[src/rtl/icmp_rx_if.sv]
// ICMP payload byte stream from the IP receive layer into icmp_rx.
// The master drives the bytes; the parser is the slave.
interface icmp_rx_if;
  logic [7:0] icmp_data;
  logic       icmp_valid;
  logic       icmp_last;

  modport master (output icmp_data, output icmp_valid, output icmp_last);
  modport slave  (input  icmp_data, input  icmp_valid, input  icmp_last);
endinterface

[src/rtl/icmp_rx.sv]
// Receive-side ICMP parser: checks the ones-complement checksum and turns a valid
// Echo Request into a reply trigger or a valid Echo Reply into a notification.
module icmp_rx #(
  parameter int unsigned P_MIN_LEN         = 8,
  parameter logic [7:0]  P_ECHO_REQ_TYPE   = 8'd8,
  parameter logic [7:0]  P_ECHO_REPLY_TYPE = 8'd0
) (
  input  logic        i_clk,
  input  logic        i_rst_n,
  icmp_rx_if.slave    rx,
  output logic        o_trig_reply,
  output logic [15:0] o_trig_seq,
  output logic [15:0] o_trig_id,
  output logic        o_reply_rcvd,
  output logic [15:0] o_reply_seq,
  output logic        o_err_chk,
  output logic        o_err_len
);

  typedef enum logic [2:0] {S_IDLE, S_RECV, S_FOLD1, S_FOLD2, S_CHECK} state_t;

  state_t      state_reg, state_next;
  logic [15:0] cnt_reg, cnt_next;
  logic [31:0] acc_reg, acc_next;
  logic [7:0]  hi_reg, hi_next;
  logic [7:0]  type_reg, type_next;
  logic [7:0]  code_reg, code_next;
  logic [15:0] id_reg, id_next;
  logic [15:0] seq_reg, seq_next;
  logic        trig_reply_next, reply_rcvd_next, err_chk_next, err_len_next;
  logic [15:0] trig_seq_next, trig_id_next, reply_seq_next;

  logic        accept;
  logic [15:0] base_cnt;
  logic [31:0] base_acc;

  always_ff @(posedge i_clk or negedge i_rst_n) begin
    if (!i_rst_n) begin
      state_reg    <= S_IDLE;
      cnt_reg      <= '0;
      acc_reg      <= '0;
      hi_reg       <= '0;
      type_reg     <= '0;
      code_reg     <= '0;
      id_reg       <= '0;
      seq_reg      <= '0;
      o_trig_reply <= 1'b0;
      o_trig_seq   <= '0;
      o_trig_id    <= '0;
      o_reply_rcvd <= 1'b0;
      o_reply_seq  <= '0;
      o_err_chk    <= 1'b0;
      o_err_len    <= 1'b0;
    end else begin
      state_reg    <= state_next;
      cnt_reg      <= cnt_next;
      acc_reg      <= acc_next;
      hi_reg       <= hi_next;
      type_reg     <= type_next;
      code_reg     <= code_next;
      id_reg       <= id_next;
      seq_reg      <= seq_next;
      o_trig_reply <= trig_reply_next;
      o_trig_seq   <= trig_seq_next;
      o_trig_id    <= trig_id_next;
      o_reply_rcvd <= reply_rcvd_next;
      o_reply_seq  <= reply_seq_next;
      o_err_chk    <= err_chk_next;
      o_err_len    <= err_len_next;
    end
  end

  always_comb begin
    state_next      = state_reg;
    hi_next         = hi_reg;
    type_next       = type_reg;
    code_next       = code_reg;
    id_next         = id_reg;
    seq_next        = seq_reg;
    trig_reply_next = 1'b0;
    reply_rcvd_next = 1'b0;
    err_chk_next    = 1'b0;
    err_len_next    = 1'b0;
    trig_seq_next   = o_trig_seq;
    trig_id_next    = o_trig_id;
    reply_seq_next  = o_reply_seq;

    // The first beat of a frame is taken in IDLE, so it starts from cleared state.
    accept   = rx.icmp_valid && (state_reg == S_IDLE || state_reg == S_RECV);
    base_cnt = (state_reg == S_IDLE) ? 16'h0000 : cnt_reg;
    base_acc = (state_reg == S_IDLE) ? 32'h0 : acc_reg;
    cnt_next = base_cnt;
    acc_next = base_acc;

    if (accept) begin
      cnt_next = (base_cnt == 16'hFFFF) ? base_cnt : base_cnt + 16'h0001;
      if (!base_cnt[0]) begin
        hi_next = rx.icmp_data;
        if (rx.icmp_last)
          acc_next = base_acc + {16'h0000, rx.icmp_data, 8'h00};
      end else begin
        acc_next = base_acc + {16'h0000, hi_reg, rx.icmp_data};
      end
      case (base_cnt)
        16'd0:   type_next      = rx.icmp_data;
        16'd1:   code_next      = rx.icmp_data;
        16'd4:   id_next[15:8]  = rx.icmp_data;
        16'd5:   id_next[7:0]   = rx.icmp_data;
        16'd6:   seq_next[15:8] = rx.icmp_data;
        16'd7:   seq_next[7:0]  = rx.icmp_data;
        default: ;
      endcase
      state_next = rx.icmp_last ? S_FOLD1 : S_RECV;
    end

    case (state_reg)
      S_FOLD1, S_FOLD2: begin
        acc_next   = {16'h0000, acc_reg[31:16]} + {16'h0000, acc_reg[15:0]};
        state_next = (state_reg == S_FOLD1) ? S_FOLD2 : S_CHECK;
      end
      S_CHECK: begin
        state_next = S_IDLE;
        if (cnt_reg < 16'(P_MIN_LEN)) begin
          err_len_next = 1'b1;
        end else if (acc_reg[15:0] != 16'hFFFF) begin
          err_chk_next = 1'b1;
        end else if (type_reg == P_ECHO_REQ_TYPE && code_reg == 8'h00) begin
          trig_reply_next = 1'b1;
          trig_seq_next   = seq_reg;
          trig_id_next    = id_reg;
        end else if (type_reg == P_ECHO_REPLY_TYPE && code_reg == 8'h00) begin
          reply_rcvd_next = 1'b1;
          reply_seq_next  = seq_reg;
        end
      end
      default: ;
    endcase
  end

endmodule
[src/flat_wrapper.sv]
// flat-port wrapper written by rule: the top's interface ports become plain ports
module icmp_rx_flat 
#(
  parameter int unsigned P_MIN_LEN         = 8,
  parameter logic [7:0]  P_ECHO_REQ_TYPE   = 8'd8,
  parameter logic [7:0]  P_ECHO_REPLY_TYPE = 8'd0
)
  (i_clk, i_rst_n, o_trig_reply, o_trig_seq, o_trig_id, o_reply_rcvd, o_reply_seq, o_err_chk, o_err_len, rx_icmp_data, rx_icmp_valid, rx_icmp_last);
  icmp_rx_if rx_i ();
  input  logic i_clk;
  input  logic i_rst_n;
  output logic o_trig_reply;
  output logic [15:0] o_trig_seq;
  output logic [15:0] o_trig_id;
  output logic o_reply_rcvd;
  output logic [15:0] o_reply_seq;
  output logic o_err_chk;
  output logic o_err_len;
  input wire logic [$bits(rx_i.icmp_data)-1:0] rx_icmp_data;
  input wire logic [$bits(rx_i.icmp_valid)-1:0] rx_icmp_valid;
  input wire logic [$bits(rx_i.icmp_last)-1:0] rx_icmp_last;
  assign rx_i.icmp_data = rx_icmp_data;
  assign rx_i.icmp_valid = rx_icmp_valid;
  assign rx_i.icmp_last = rx_icmp_last;
  icmp_rx #(.P_MIN_LEN(P_MIN_LEN), .P_ECHO_REQ_TYPE(P_ECHO_REQ_TYPE), .P_ECHO_REPLY_TYPE(P_ECHO_REPLY_TYPE)) u_core (.i_clk(i_clk), .i_rst_n(i_rst_n), .rx(rx_i), .o_trig_reply(o_trig_reply), .o_trig_seq(o_trig_seq), .o_trig_id(o_trig_id), .o_reply_rcvd(o_reply_rcvd), .o_reply_seq(o_reply_seq), .o_err_chk(o_err_chk), .o_err_len(o_err_len));
endmodule
[config.mk]
export PLATFORM = asap7
export DESIGN_NAME = icmp_rx_flat
export DESIGN_NICKNAME = d
export VERILOG_FILES = /design/src/rtl/icmp_rx_if.sv /design/src/rtl/icmp_rx.sv /design/src/flat_wrapper.sv
export SDC_FILE = /design/constraint.sdc
export NUM_CORES = 1
export LEC_CHECK = 0
export BUFFER_PORTS_ARGS = -buffer_cell BUFx2_ASAP7_75t_R
export CORE_MARGIN = 0.75
export CORE_UTILIZATION = 60
export CORNER = TC
export DETAILED_ROUTE_END_ITERATION = 12
export PLACE_DENSITY_LB_ADDON = 0.12
export SYNTH_ARGS = -nofsm -noshare
export SYNTH_HDL_FRONTEND = slang
export SYNTH_SLANG_ARGS = --single-unit
[constraint.sdc]
# times in ps, capacitances in fF
create_clock -name i_clk -period 1295 [get_ports i_clk]
set_input_delay 259 -clock i_clk [delete_from_list [all_inputs] [get_ports i_clk]]
set_output_delay 259 -clock i_clk [all_outputs]
set_load 10 [all_outputs]
Word-level counts from Yosys, hierarchy flattened
Index checks and enable logic that the tools add are counted.
Cells by class
  add/subtract/negate cells: 4
  multipliers: 0
  div/mod/pow operators: 0
  magnitude comparators: 1
  equal/unequal tests: 12
  shifts and indexed selects: 0
  mux-type cells: 26
  bitwise gates (word level): 4
  reductions and logical operators: 19
Operators with widths (count)
  $mux W32: 5
  $add A32 B16 Y32: 2
  $eq A16 B3 Y1 const B: 4
  $mux W16: 3
  $add A16 B16 Y17: 1
  $add A16 B1 Y16 const B: 1
  $eq A16 B1 Y1 const B: 1
  $eq A16 B16 Y1 const B: 1
  $logic_not A16 Y1: 1
  $logic_not A8 Y1: 2
  $lt A16 B4 Y1 const B: 1
  $ne A16 B16 Y1 const B: 1
  $mux W1: 14
  $reduce_and A2 Y1: 7
  $eq A8 B4 Y1 const B: 1
  $eq A3 B2 Y1 const B: 2
  $mux W3: 2
  $pmux W3 S2: 1
  $reduce_and A5 Y1: 1
  $not A1 Y1: 4
  $reduce_and A4 Y1: 1
  $eq A3 B1 Y1 const B: 1
  $eq A3 B3 Y1 const B: 1
  $logic_and A1 B1 Y1: 3
  5 further kinds: 5
Word-level totals
  register bits: 159
  latch bits: 0
  RAM bits: 0
  bits in read-only memories: 0
  bits of input ports: 12
  output and inout port bits: 52
  memories: 0

Logic depth before layout (Yosys ltp)
Gate-level depths: netlist of run 1.
  depth after elaboration: 7
  gate-level depth with buffers: 20
  mapped depth without buffers: 15

Worst setup path after synthesis of run 1
No wires, ideal clock.
  path type: input port to flip-flop
  start: input rx_icmp_data[0]
  end: register u_core.acc_reg[24]
  library setup time: 18.5 ps
  arrival time: 674.7 ps
  slack: 601.8 ps
  stages on the path: 15
  buffers on the path: 2
  path through: BUFx2 AND3x1 INVx1 FAx1 OA211x2 OA22x2 AO32x1 AO221x2 AO211x2 AOI21x1 OA33x2 BUFx6f OR5x1 XNOR2x1 AND2x4
On the way
  word-level cells in the longest chain between the ends: 5
  elaborated cells on any way between the ends: 6
  those cells by class: 2 x add/sub; 4 x mux
Ends and longest elaborated chain
  start: declaration: line flat_wrapper.sv:19  | input wire logic [$bits(rx_i.icmp_data)-1:0] rx_icmp_data;
  $add A32 B16 Y32: line icmp_rx.sv:100  | acc_next = base_acc + {16'h0000, rx.icmp_data, 8'h00};
  $mux W32: line icmp_rx.sv:99  | if (rx.icmp_last)
  $mux W32 *: line icmp_rx.sv:97  | if (!base_cnt[0]) begin
  $mux W32 *: line icmp_rx.sv:95  | if (accept) begin
  $mux W32 *: line icmp_rx.sv:116  | case (state_reg)
  net u_core.acc_next[24]: line icmp_rx.sv:24  | logic [31:0] acc_reg, acc_next;
  end signal: assignment: line icmp_rx.sv:57  | acc_reg <= acc_next;
  end: declaration: line icmp_rx.sv:24
Mark *: on every way through the listed nets, which the timed path passes. The rest lies on a longest branch.
A chain may end at the register's enable or synchronous reset.

Final worst setup path of run 1
  start: register u_core.state_reg[2]
  end: register u_core.acc_reg[26]
On the way
  word-level cells in the longest chain between the ends: 7
  elaborated cells on any way between the ends: 15
  those cells by class: 2 x add/sub; 3 x eq/ne; 6 x mux; 4 x reduce/logical
Ends and longest elaborated chain
  start: declaration: line icmp_rx.sv:22  | state_t state_reg, state_next;
  start signal: assignment: line icmp_rx.sv:55  | state_reg <= state_next;
  $logic_not A3 Y1: line icmp_rx.sv:89, icmp_rx.sv:90, icmp_rx.sv:91
  $mux W32: line icmp_rx.sv:91  | base_acc = (state_reg == S_IDLE) ? 32'h0 : acc_reg;
  $add A32 B16 Y32: line icmp_rx.sv:100
  $mux W32: line icmp_rx.sv:99
  $mux W32: line icmp_rx.sv:97
  $mux W32: line icmp_rx.sv:95
  $mux W32 *: line icmp_rx.sv:116
  net u_core.acc_next[26]: line icmp_rx.sv:24
Marks and branches as above.

==> results of run 1 <==
## stage by stage
step / utilization / cells
3_5_place_dp: 0.649 / 1357
5_1_grt: 0.679 / 1389
4_1_cts: 0.679 / 1389
6_report: 0.679 / 1389
2_1_floorplan: - / 1253
3_3_place_gp: 0.649 / 1357
## synthesized netlist by cell type (all sizes together) (11+ instances only)
library cell	instances
XNOR2	63
DFFASRHQN	159
BUF	79
OR4	16
NAND2	98
NOR2	57
INV	121
AO32	19
OR3	31
AND3	29
AND4	11
MAJ	29
OAI21	11
AOI21	14
OR2	29
XOR2	24
AO21	76
AND2	43
OA21	105
OA211	15
## path summary, 6_finish.rpt
kind	slack, ps	to	startpoint	depth (start not counted)
min in group asynchronous	212	u_core.cnt_reg[5]	i_rst_n	1
worst max register to register	582	u_core.acc_reg[26]	u_core.state_reg[2]	14
worst min-delay path	65	u_core.cnt_reg[15]	u_core.cnt_reg[15]	1
max in group asynchronous	875	u_core.hi_reg[2]	i_rst_n	2
worst min register to register	65	u_core.cnt_reg[15]	u_core.cnt_reg[15]	1
worst max-delay path	582	u_core.acc_reg[26]	u_core.state_reg[2]	14
## per-layer routing
layer / track usage / part of all wire
M2: 0.305 / 0.38
M3: 0.254 / 0.50
M4: 0.0245 / 0.10
M5: 0.0206 / 0.016
M6: 0 / 0
M7: 0 / 0
## cell type report
type	count	share of cell area
inverters	121	0.0314
well taps	116	0.0200
clock buffers	18	0.0212
tie cells	159	0.0412
repair buffers	67	0.0295
clock inverters	14	0.0221
flip-flops and latches	159	0.357
multi-input cells	735	0.478
## where the power goes
part           total (mW)  internal, mW  switching, mW  leakage (nW)
Sequential          0.225         0.164         0.0610          25.7
Combinational       0.362         0.190          0.172          92.7
Clock               0.138        0.0664         0.0717          7.80
Total               0.725         0.421          0.305           126
## cells by family (layout without fill, tap and decap cells)
| logic type | after synthesis | count (layout) | share of synthesized area |
|---|---|---|---|
| buffers and inverters | 200 | 220 | 0.0743 |
| flip-flops | 159 | 159 | 0.396 |
| AO/OA/AOI/OAI | 281 | 281 | 0.205 |
| AND/OR/NAND/NOR | 334 | 334 | 0.202 |
| XOR/XNOR | 87 | 87 | 0.0921 |
| adder cells (fa/ha/maj) | 33 | 33 | 0.0304 |
| other | 1 | 159 | 0.000287 |
## critical path: cells and delay by family, from the launching register on
family	cells	cell delay, ps
XOR/XNOR	1	16
AO/OA/AOI/OAI	7	241
AND/OR/NAND/NOR	4	257
flip-flops	1	124
buffers and inverters	1	14
adder cells (fa/ha/maj)	1	35
==> results.cfg, run 1 <==
[run_status]
status = complete, no violations

[yosys]
post_synth.cell_area_avg_sq_um = 0.139
ys_ff_latch = 159
syn-instance-count = 1095
number_of_distinct_library_cells_after_synthesis = 42
yosys-top-cells-area = DFFASRHQNx1_ASAP7_75t_R (40%), OA21x2_ASAP7_75t_R (7.0%), XNOR2x2_ASAP7_75t_R (6.1%)
yosys.area.top_type = DFFASRHQNx1_ASAP7_75t_R
async_flop_share = 1.00
synth_top_cell_area_share = 0.396
ys.flop_type = DFFASRHQNx1_ASAP7_75t_R
synthesized_area_sq_um = 152
ys_seq_area_frac = 0.396
synth-warning-count = 1

[critical_path]
critical_setup_path_kind = reg2reg
timing.critical_path.slowest_cell_delay_ps = 137
critical_path.endpoint_type = flip-flop
worst-endpoint-required_ps = 1362
cpMostUsedCell = AO32x1_ASAP7_75t_R
worst_path_fanout_max = 51
critical_path.slowest_cell = NAND3x2_ASAP7_75t_R
timing.critical_path.arrival_ps = 780
cp-start-kind = flip-flop
worstPathCellList = NAND3x2, AND3x1, INVx1, FAx1, AO32x1, OA22x2, AO32x1, AO221x2, AO211x2, AOI21x1, OA33x2, OR5x1, XNOR2x1, AND2x4

[die]
design.core.area_sq_um = 249
num_rows = 58
fp.dieArea_sq_um = 304
die_w_microns = 17.4
initial_core_util = 0.612
floorplan.io_pins = 64
chipHeight_microns = 17.4

[final_layout]
final_net_count = 1276
fin_area_sq_um = 169
fraction_of_layout_cells_with_a_size_suffix_above_1 = 0.333
layout.cells.most_common_list = DFFASRHQNx1_ASAP7_75t_R (159), TIEHIx1_ASAP7_75t_R (159), INVx1_ASAP7_75t_R (121), OA21x2_ASAP7_75t_R (105), NAND2x1_ASAP7_75t_R (98)
largest_register_ffs = 32
area.sequential_sq_um = 60.3
area_taken_by_multi_input_logic_gates_sq_um = 80.6
syn2layout_area_growth_pct = 10.9
antenna-diode-count = 0
n_fill_cell = 1357

[clocking]
clk_path_buf_depth = 2
cts_tree = done
postCtsHoldBufs = 0
cts.sink_count = 159
number_of_clock_buffers_inserted_by_tritoncts = 17
cts.clk_slew.worst_paths_ps = 19
insertion_delay_ps = 88
postCtsResizedCells = 0
post_cts_repair_setup_buffers = 0
clock_tree.root_cell = BUFx4_ASAP7_75t_R
cts_max_level = 4

[grt]
grt_overflow = 0
grt_first_pass_wirelength_microns = 4790
grt_max_degree = 97
grt_util_all_layers = 0.123
first_global_vias = 9198

[power_and_ir_drop]
power.density_mw_per_mm2 = 4300
peakVddDrop_mv = 1.71
power.leakage_nw = 126
total_power_uw = 725

[sta]
timing_worst_slew_pin_value_ps = 255
timing.slew.headroom = 0.202
setup_viol_count_final = 0
hold_violations = 0
final_max_slew_viol_count = 0
fin_ws_ps = 582
timing.final.crit_share = 0.550
final.setup_skew_ps = 6.68
whs_ps = 65.2
finalSetupTns_ps = 0
rsz0062_at_grt = no
fmax_achieved_mhz = 1400
finalWorstPathRequiredPeriod_ps = 713

[routing]
wl_m4_microns = 314
m2_wire_length_microns = 1150
drtPass1Iterations = 4
ant_nets = 0
via_count = 10600
via_per_inst = 7.60
routed_wirelength_microns = 3040
first_iteration_detailed_routing_drc_count = 309
routed_wire_length_per_instance_microns = 2.19
routed-wl-m3_microns = 1530
detail_route.drc_violations = 0

[run]
drv.max_cap_violation_count = 0

[placement]
place_worst_setup_slack_ps = 568
buffer_ports.inserted = 63
dp.final_hpwl_microns = 2090
placement.cell_area_sq_um = 161
gpl.final_weighted_congestion = 0.596

[hold_path]
holdCritPathClass = reg2reg
Note: power is estimated with default switching activity, not from simulation.
==> inputs of run 2 (changes only) <==
--- a/config.mk
+++ b/config.mk
@@ -5,6 +5,7 @@
 export SDC_FILE = /design/constraint.sdc
 export NUM_CORES = 1
 export LEC_CHECK = 0
+export ABC_AREA = 1
 export BUFFER_PORTS_ARGS = -buffer_cell BUFx2_ASAP7_75t_R
 export CORE_MARGIN = 0.75
 export CORE_UTILIZATION = 60
==> constraint.sdc (replaced) <==
# times in ps, capacitances in fF
create_clock -name i_clk -period 720 [get_ports i_clk]
set_input_delay 144 -clock i_clk [delete_from_list [all_inputs] [get_ports i_clk]]
set_output_delay 144 -clock i_clk [all_outputs]
set_load 10 [all_outputs]
==> results.cfg, run 2 <==
[run_status]
status = complete, no violations

[sta]
timing.slew.headroom = 0.281
hold_violations = 0
finalWorstPathRequiredPeriod_ps = 539
timing.final.crit_share = 0.749
whs_ps = 50.5
timing_worst_slew_pin_value_ps = 230
setup_viol_count_final = 0
finalSetupTns_ps = 0
rsz0062_at_grt = no
fmax_achieved_mhz = 1850
final_max_slew_viol_count = 0
final.setup_skew_ps = 6.70

[clocking]
number_of_clock_buffers_inserted_by_tritoncts = 17
clock_tree.root_cell = BUFx4_ASAP7_75t_R
cts.sink_count = 159
postCtsHoldBufs = 0
post_cts_repair_setup_buffers = 0
postCtsResizedCells = 0
insertion_delay_ps = 87
cts_tree = done
cts.clk_slew.worst_paths_ps = 19
cts_max_level = 4
clk_path_buf_depth = 2

[yosys]
synthAdderAreaFrac = 0.00635
ys.flop_type = DFFASRHQNx1_ASAP7_75t_R
synthesized_area_sq_um = 170
async_flop_share = 1.00
yosys.area.top_type = DFFASRHQNx1_ASAP7_75t_R
syn-instance-count = 1324
most_used_standard_cells_in_the_synthesized_netlist = INVx1_ASAP7_75t_R (220), OAI21x1_ASAP7_75t_R (186), NAND2x1_ASAP7_75t_R (161)
synth_top_cell_area_share = 0.355
yosys-top-cells-area = DFFASRHQNx1_ASAP7_75t_R (36%), OAI21x1_ASAP7_75t_R (13%), NAND2x1_ASAP7_75t_R (8.3%)
synth-warning-count = 1
yosys.area_share.simple = 0.257
ys_ff_latch = 159
post-synth-top-count-cell = INVx1_ASAP7_75t_R
ys_seq_area_frac = 0.355
synth_xor_area_frac = 0.0643
post_synth.cell_area_avg_sq_um = 0.128
number_of_distinct_library_cells_after_synthesis = 43
fraction_of_the_mapped_netlist_area_in_compound_gates = 0.232
main_combinational_cell_family_by_area_after_synthesis = simple AND/OR/NAND/NOR gates

[final_layout]
final_core_util = 0.666
post_layout_nonfiller_instances = 1664
largest_register_ffs = 32
syn2layout_area_growth_pct = 10.2
fraction_of_layout_cells_with_a_size_suffix_above_1 = 0.184
layout.cells.most_common = INVx1_ASAP7_75t_R
final_net_count = 1543
layout.cells.most_common_list = INVx1_ASAP7_75t_R (220), OAI21x1_ASAP7_75t_R (186), NAND2x1_ASAP7_75t_R (161), DFFASRHQNx1_ASAP7_75t_R (159), TIEHIx1_ASAP7_75t_R (159)
antenna-diode-count = 0

[die]
initial_core_util = 0.604
floorplan.io_pins = 64
chipHeight_microns = 18.3
die_w_microns = 18.3
design.core.area_sq_um = 281
fp.dieArea_sq_um = 336
num_rows = 62

[critical_path]
worstPathCellList = NAND3x2, NAND2x2, AND2x2, INVx1, OR3x1, NAND2x1, OAI21x1
critPathBufInv = 1
critical_path.endpoint_type = flip-flop
reg2reg_slack_ps = 181
timing.critical_path.slowest_cell_delay_ps = 102
timing.critical_path.arrival_ps = 600
critical_path.top_delay_family = simple AND/OR/NAND/NOR gates
cp-start-kind = flip-flop
critical_path.slowest_cell = DFFASRHQNx1_ASAP7_75t_R
worst-endpoint-required_ps = 781
worst_path_fanout_max = 23
critical_setup_path_kind = reg2reg

[power_and_ir_drop]
peakVddDrop_mv = 3.11
power.leakage_nw = 136
power.density_mw_per_mm2 = 7280

[routing]
drtPass1Iterations = 4
routed-wl-m3_microns = 1770
routed_wirelength_microns = 3540
routed_wire_length_per_instance_microns = 2.13
ant_nets = 0
detail_route.drc_violations = 0
first_iteration_detailed_routing_drc_count = 234
via_count = 11900
via_per_inst = 7.15
m2_wire_length_microns = 1340
wl_m4_microns = 361

[grt]
first_global_vias = 10600
grt_overflow = 0
grt_first_pass_wirelength_microns = 5570
grt_util_all_layers = 0.131
grt_max_degree = 93

[run]
drv.max_cap_violation_count = 0

[placement]
gpl.final_weighted_congestion = 0.619
place.detailed.instances = 1632
buffer_ports.inserted = 63
dp.final_hpwl_microns = 2690

[hold_path]
holdCritPathClass = reg2reg
==> run 2: cell types whose count changed in the layout (fill, tap and decap cells not counted), moves of 27 or more <==
cell                 previous run  this run
NOR2x1_ASAP7_75t_R             57       138
OAI21x1_ASAP7_75t_R            11       186
NAND2x1_ASAP7_75t_R            98       161
AOI21x1_ASAP7_75t_R            14        61
OA21x2_ASAP7_75t_R            105        25
XNOR2x2_ASAP7_75t_R            58        10
XOR2x2_ASAP7_75t_R             24        57
MAJx2_ASAP7_75t_R              29         2
INVx1_ASAP7_75t_R             121       220
==> run 2: path summary, 6_finish.rpt <==
kind,from,endpoint,depth (start not counted)
max,u_core.state_reg[1],u_core.seq_reg[10],7
min,u_core.id_reg[15],u_core.o_trig_id[15],1
max reg2reg,u_core.state_reg[1],u_core.seq_reg[10],7
min reg2reg,u_core.id_reg[15],u_core.o_trig_id[15],1
max in group asynchronous,i_rst_n,u_core.cnt_reg[14],2
min in group asynchronous,i_rst_n,u_core.o_trig_seq[10],1
==> run 2: layout make-up <==
type	count	area (sq um)
Multi-Input combinational cell	890	95.1
Fill cell	1580	94.0
Sequential cell	159	60.3
Inverter	229	10.2
Tie cell	159	6.95
Timing Repair Buffer	71	5.44
Clock buffer	21	3.89
Tap cell	124	3.62
Clock inverter	11	1.62
==> run 2: logic make-up after synthesis <==
| kind of cell | after synthesis |
|---|---|
| XOR/XNOR | 68 |
| other | 1 |
| adder cells (fa/ha/maj) | 6 |
| AO/OA/AOI/OAI | 352 |
| AND/OR/NAND/NOR | 464 |
| flip-flops | 159 |
| buffers and inverters | 274 |
==> run 2: worst register-to-register path: stages (launching register included) <==
cell	delay, ps
DFFASRHQNx1_ASAP7_75t_R	102
NAND3x2_ASAP7_75t_R	103
NAND2x2_ASAP7_75t_R	74
AND2x2_ASAP7_75t_R	68
INVx1_ASAP7_75t_R	33
OR3x1_ASAP7_75t_R	88
NAND2x1_ASAP7_75t_R	32
OAI21x1_ASAP7_75t_R	13
==> run 2: power breakdown <==
| group | internal, mW | switching [mW] | total, mW |
|---|---|---|---|
| combinational | 0.304 | 0.506 | 0.811 |
| clock | 0.120 | 0.114 | 0.234 |
| sequential | 0.263 | 0.0553 | 0.318 |
==> run 2: per-layer routing <==
layer,track usage,share of wire
M2,0.316,0.38
M4,0.0324,0.10
M6,0,0
M5,0.0244,0.019
M3,0.266,0.50
M7,0,0
==> run 2: per-stage QoR <==
stage | setup slack (ps) | total power [mW] | area [sq um]
after floorplan | 278 | 1.05 | 177
after global placement | 207 | 1.12 | 182
after detailed placement | 194 | 1.12 | 182
after CTS | 191 | 1.36 | 187
after global routing | 164 | 1.41 | 187
final | 181 | 1.36 | 187
==> inputs of run 3 (changes only) <==
--- a/config.mk
+++ b/config.mk
@@ -5,10 +5,10 @@
 export SDC_FILE = /design/constraint.sdc
 export NUM_CORES = 1
 export LEC_CHECK = 0
-export ABC_AREA = 1
+export ABC_AREA = 0
 export BUFFER_PORTS_ARGS = -buffer_cell BUFx2_ASAP7_75t_R
 export CORE_MARGIN = 0.75
-export CORE_UTILIZATION = 60
+export CORE_UTILIZATION = 56
 export CORNER = TC
 export DETAILED_ROUTE_END_ITERATION = 12
 export PLACE_DENSITY_LB_ADDON = 0.12
==> constraint.sdc (replaced) <==
# times in ps, capacitances in fF
create_clock -name i_clk -period 490 [get_ports i_clk]
set_input_delay 98 -clock i_clk [delete_from_list [all_inputs] [get_ports i_clk]]
set_output_delay 98 -clock i_clk [all_outputs]
set_load 10 [all_outputs]
==> results.cfg, run 3 (synthesis gave the netlist of run 1 again) <==
[run_status]
status = finished with violations
violations = setup timing

[grt]
grt_util_all_layers = 0.120
first_global_vias = 9475
grt_max_degree = 68
grt_first_pass_wirelength_microns = 4960
grt_overflow = 0

[routing]
drtPass1Iterations = 4
first_iteration_detailed_routing_drc_count = 359
via_per_inst = 7.30
routed_wire_length_per_instance_microns = 2.15
ant_nets = 0
routed_wirelength_microns = 3200
via_count = 10900
detail_route.drc_violations = 0

[clocking]
cts.sink_count = 159
clock_tree.root_cell = BUFx4_ASAP7_75t_R
cts_tree = done
number_of_clock_buffers_inserted_by_tritoncts = 17
insertion_delay_ps = 87
postCtsHoldBufs = 0
cts.clk_slew.worst_paths_ps = 21
cts_max_level = 4
clk_path_buf_depth = 2

[critical_path]
critical_setup_path_kind = reg2reg
cp-start-kind = flip-flop
critical_path.endpoint_type = flip-flop
timing.critical_path.arrival_ps = 597
worst-endpoint-required_ps = 567
worst_path_fanout_max = 3

[die]
initial_core_util = 0.571
design.core.area_sq_um = 267
fp.dieArea_sq_um = 324
chipHeight_microns = 18.0
die_w_microns = 18.0
num_rows = 60
floorplan.io_pins = 64

[sta]
rsz0062_at_grt = yes
timing.slew.headroom = 0.404
finalWorstPathRequiredPeriod_ps = 520
final.setup_skew_ps = 7.45
timing.final.crit_share = 1.06
fin_ws_ps = -29.7
fmax_achieved_mhz = 1920
hold_violations = 0
timing_worst_slew_pin_value_ps = 191
setup_viol_count_final = 8
final_max_slew_viol_count = 0

[final_layout]
largest_register_ffs = 32
post_layout_nonfiller_instances = 1489
fraction_of_layout_cells_with_a_size_suffix_above_1 = 0.385
final_core_util = 0.666
area_taken_by_multi_input_logic_gates_sq_um = 80.7
n_fill_cell = 1428
antenna-diode-count = 0
area.sequential_sq_um = 60.3
final_net_count = 1372
syn2layout_area_growth_pct = 16.7
layout.cells.most_common_list = DFFASRHQNx1_ASAP7_75t_R (159), TIEHIx1_ASAP7_75t_R (159), INVx1_ASAP7_75t_R (117), OA21x2_ASAP7_75t_R (105), NAND2x1_ASAP7_75t_R (97)

[power_and_ir_drop]
total_power_mw = 2.04
power.density_mw_per_mm2 = 11500
power.leakage_nw = 142
peakVddDrop_mv = 5.08

[placement]
gpl.final_weighted_congestion = 0.605
buffer_ports.inserted = 63
place.detailed.instances = 1448
dp.final_hpwl_microns = 2320

[hold_path]
holdCritPathClass = in2async

[run]
drv.max_cap_violation_count = 0
run 3: changes by cell type in the layout (fill, tap and decap cells not counted), sizes merged, moves of 16 or more:
cell and delta:
OAI21 -175, INV -109, NOR2 -93, BUF +88, OA21 +80, NAND2 -76, XNOR2 +53, AOI21 -47
XOR2 -34, MAJ +27, OR2 +24, AO21 +18, AO32 +16
run 3: routing by layer:
metal | part of all wire | wire length [microns] | vias to the layer above | track usage
M6 | 0 | 0 | 0 | 0
M5 | 0.017 | 55 | 0 | 0.0208
M1 | - | - | 4032 | -
M4 | 0.094 | 302 | 58 | 0.0227
M3 | 0.51 | 1630 | 642 | 0.249
M7 | 0 | 0 | - | 0
M2 | 0.38 | 1220 | 6134 | 0.295
run 3: through the flow:
stage | hold WS, ps | cell area (sq um) | setup WS [ps] | setup TNS [ps]
after floorplan | 61.2 | 160 | -94.9 | -650
after global placement | 64.5 | 170 | -41.9 | -281
final | 32.9 | 178 | -29.7 | -119
after global routing | 34.8 | 178 | -37.0 | -187
after detailed placement | 65.3 | 170 | -44.7 | -323
after CTS | 41.4 | 177 | -29.5 | -87.7
run 3: critical path, stage by stage, from the launching register on:
cell and delay (ps):
DFFASRHQNx1_ASAP7_75t_R 70, NOR2x1_ASAP7_75t_R 23, FAx1_ASAP7_75t_R 26, INVx1_ASAP7_75t_R 21, FAx1_ASAP7_75t_R 25, MAJx2_ASAP7_75t_R 36, OA221x2_ASAP7_75t_R 31, OR2x2_ASAP7_75t_R 25
MAJx2_ASAP7_75t_R 29, MAJx2_ASAP7_75t_R 31, AO32x1_ASAP7_75t_R 37, OA221x2_ASAP7_75t_R 31, OA221x2_ASAP7_75t_R 32, OR4x1_ASAP7_75t_R 43, XNOR2x1_ASAP7_75t_R 22, AO32x1_ASAP7_75t_R 29
run 3: final cells by class:
| class | instances | share of cell area |
|---|---|---|
| sequential | 159 | 0.339 |
| tie | 159 | 0.0391 |
| clock inverter | 15 | 0.0194 |
| clock buffer | 17 | 0.0190 |
| inverter | 121 | 0.0301 |
| timing repair buffer | 163 | 0.0792 |
| tap | 120 | 0.0197 |
| multi-input combinational | 735 | 0.454 |
run 3: power breakdown:
part           internal (mW)  total [mW]  leakage (nW)  switching (mW)
clock                  0.171       0.370          7.97           0.199
sequential             0.433       0.545          25.7           0.112
combinational          0.596        1.13           108           0.531
total                   1.20        2.04           142           0.841
run 3: path summary, 6_finish.rpt:
| kind | endpoint | from | cells past startpoint | slack, ps |
|---|---|---|---|---|
| setup / recovery | u_core.acc_reg[15] | u_core.acc_reg[0] | 15 | -30 |
| hold / removal | u_core.cnt_reg[6] | i_rst_n | 1 | 33 |
| setup reg to reg | u_core.acc_reg[15] | u_core.acc_reg[0] | 15 | -30 |
| hold reg to reg | u_core.cnt_reg[15] | u_core.cnt_reg[15] | 1 | 65 |
| max in group asynchronous | u_core.o_reply_seq[7] | i_rst_n | 2 | 323 |
| min in group i_clk | u_core.code_reg[6] | rx_icmp_data[6] | 2 | 50 |
run 3: timing repair:
item / 4_1_cts / 5_1_grt
pin swaps: 11 / 6
setup endpoints to repair: 11 / 29
resized for setup: 6 / 6
setup buffers: 4 / 5
gates cloned: 0 / 0
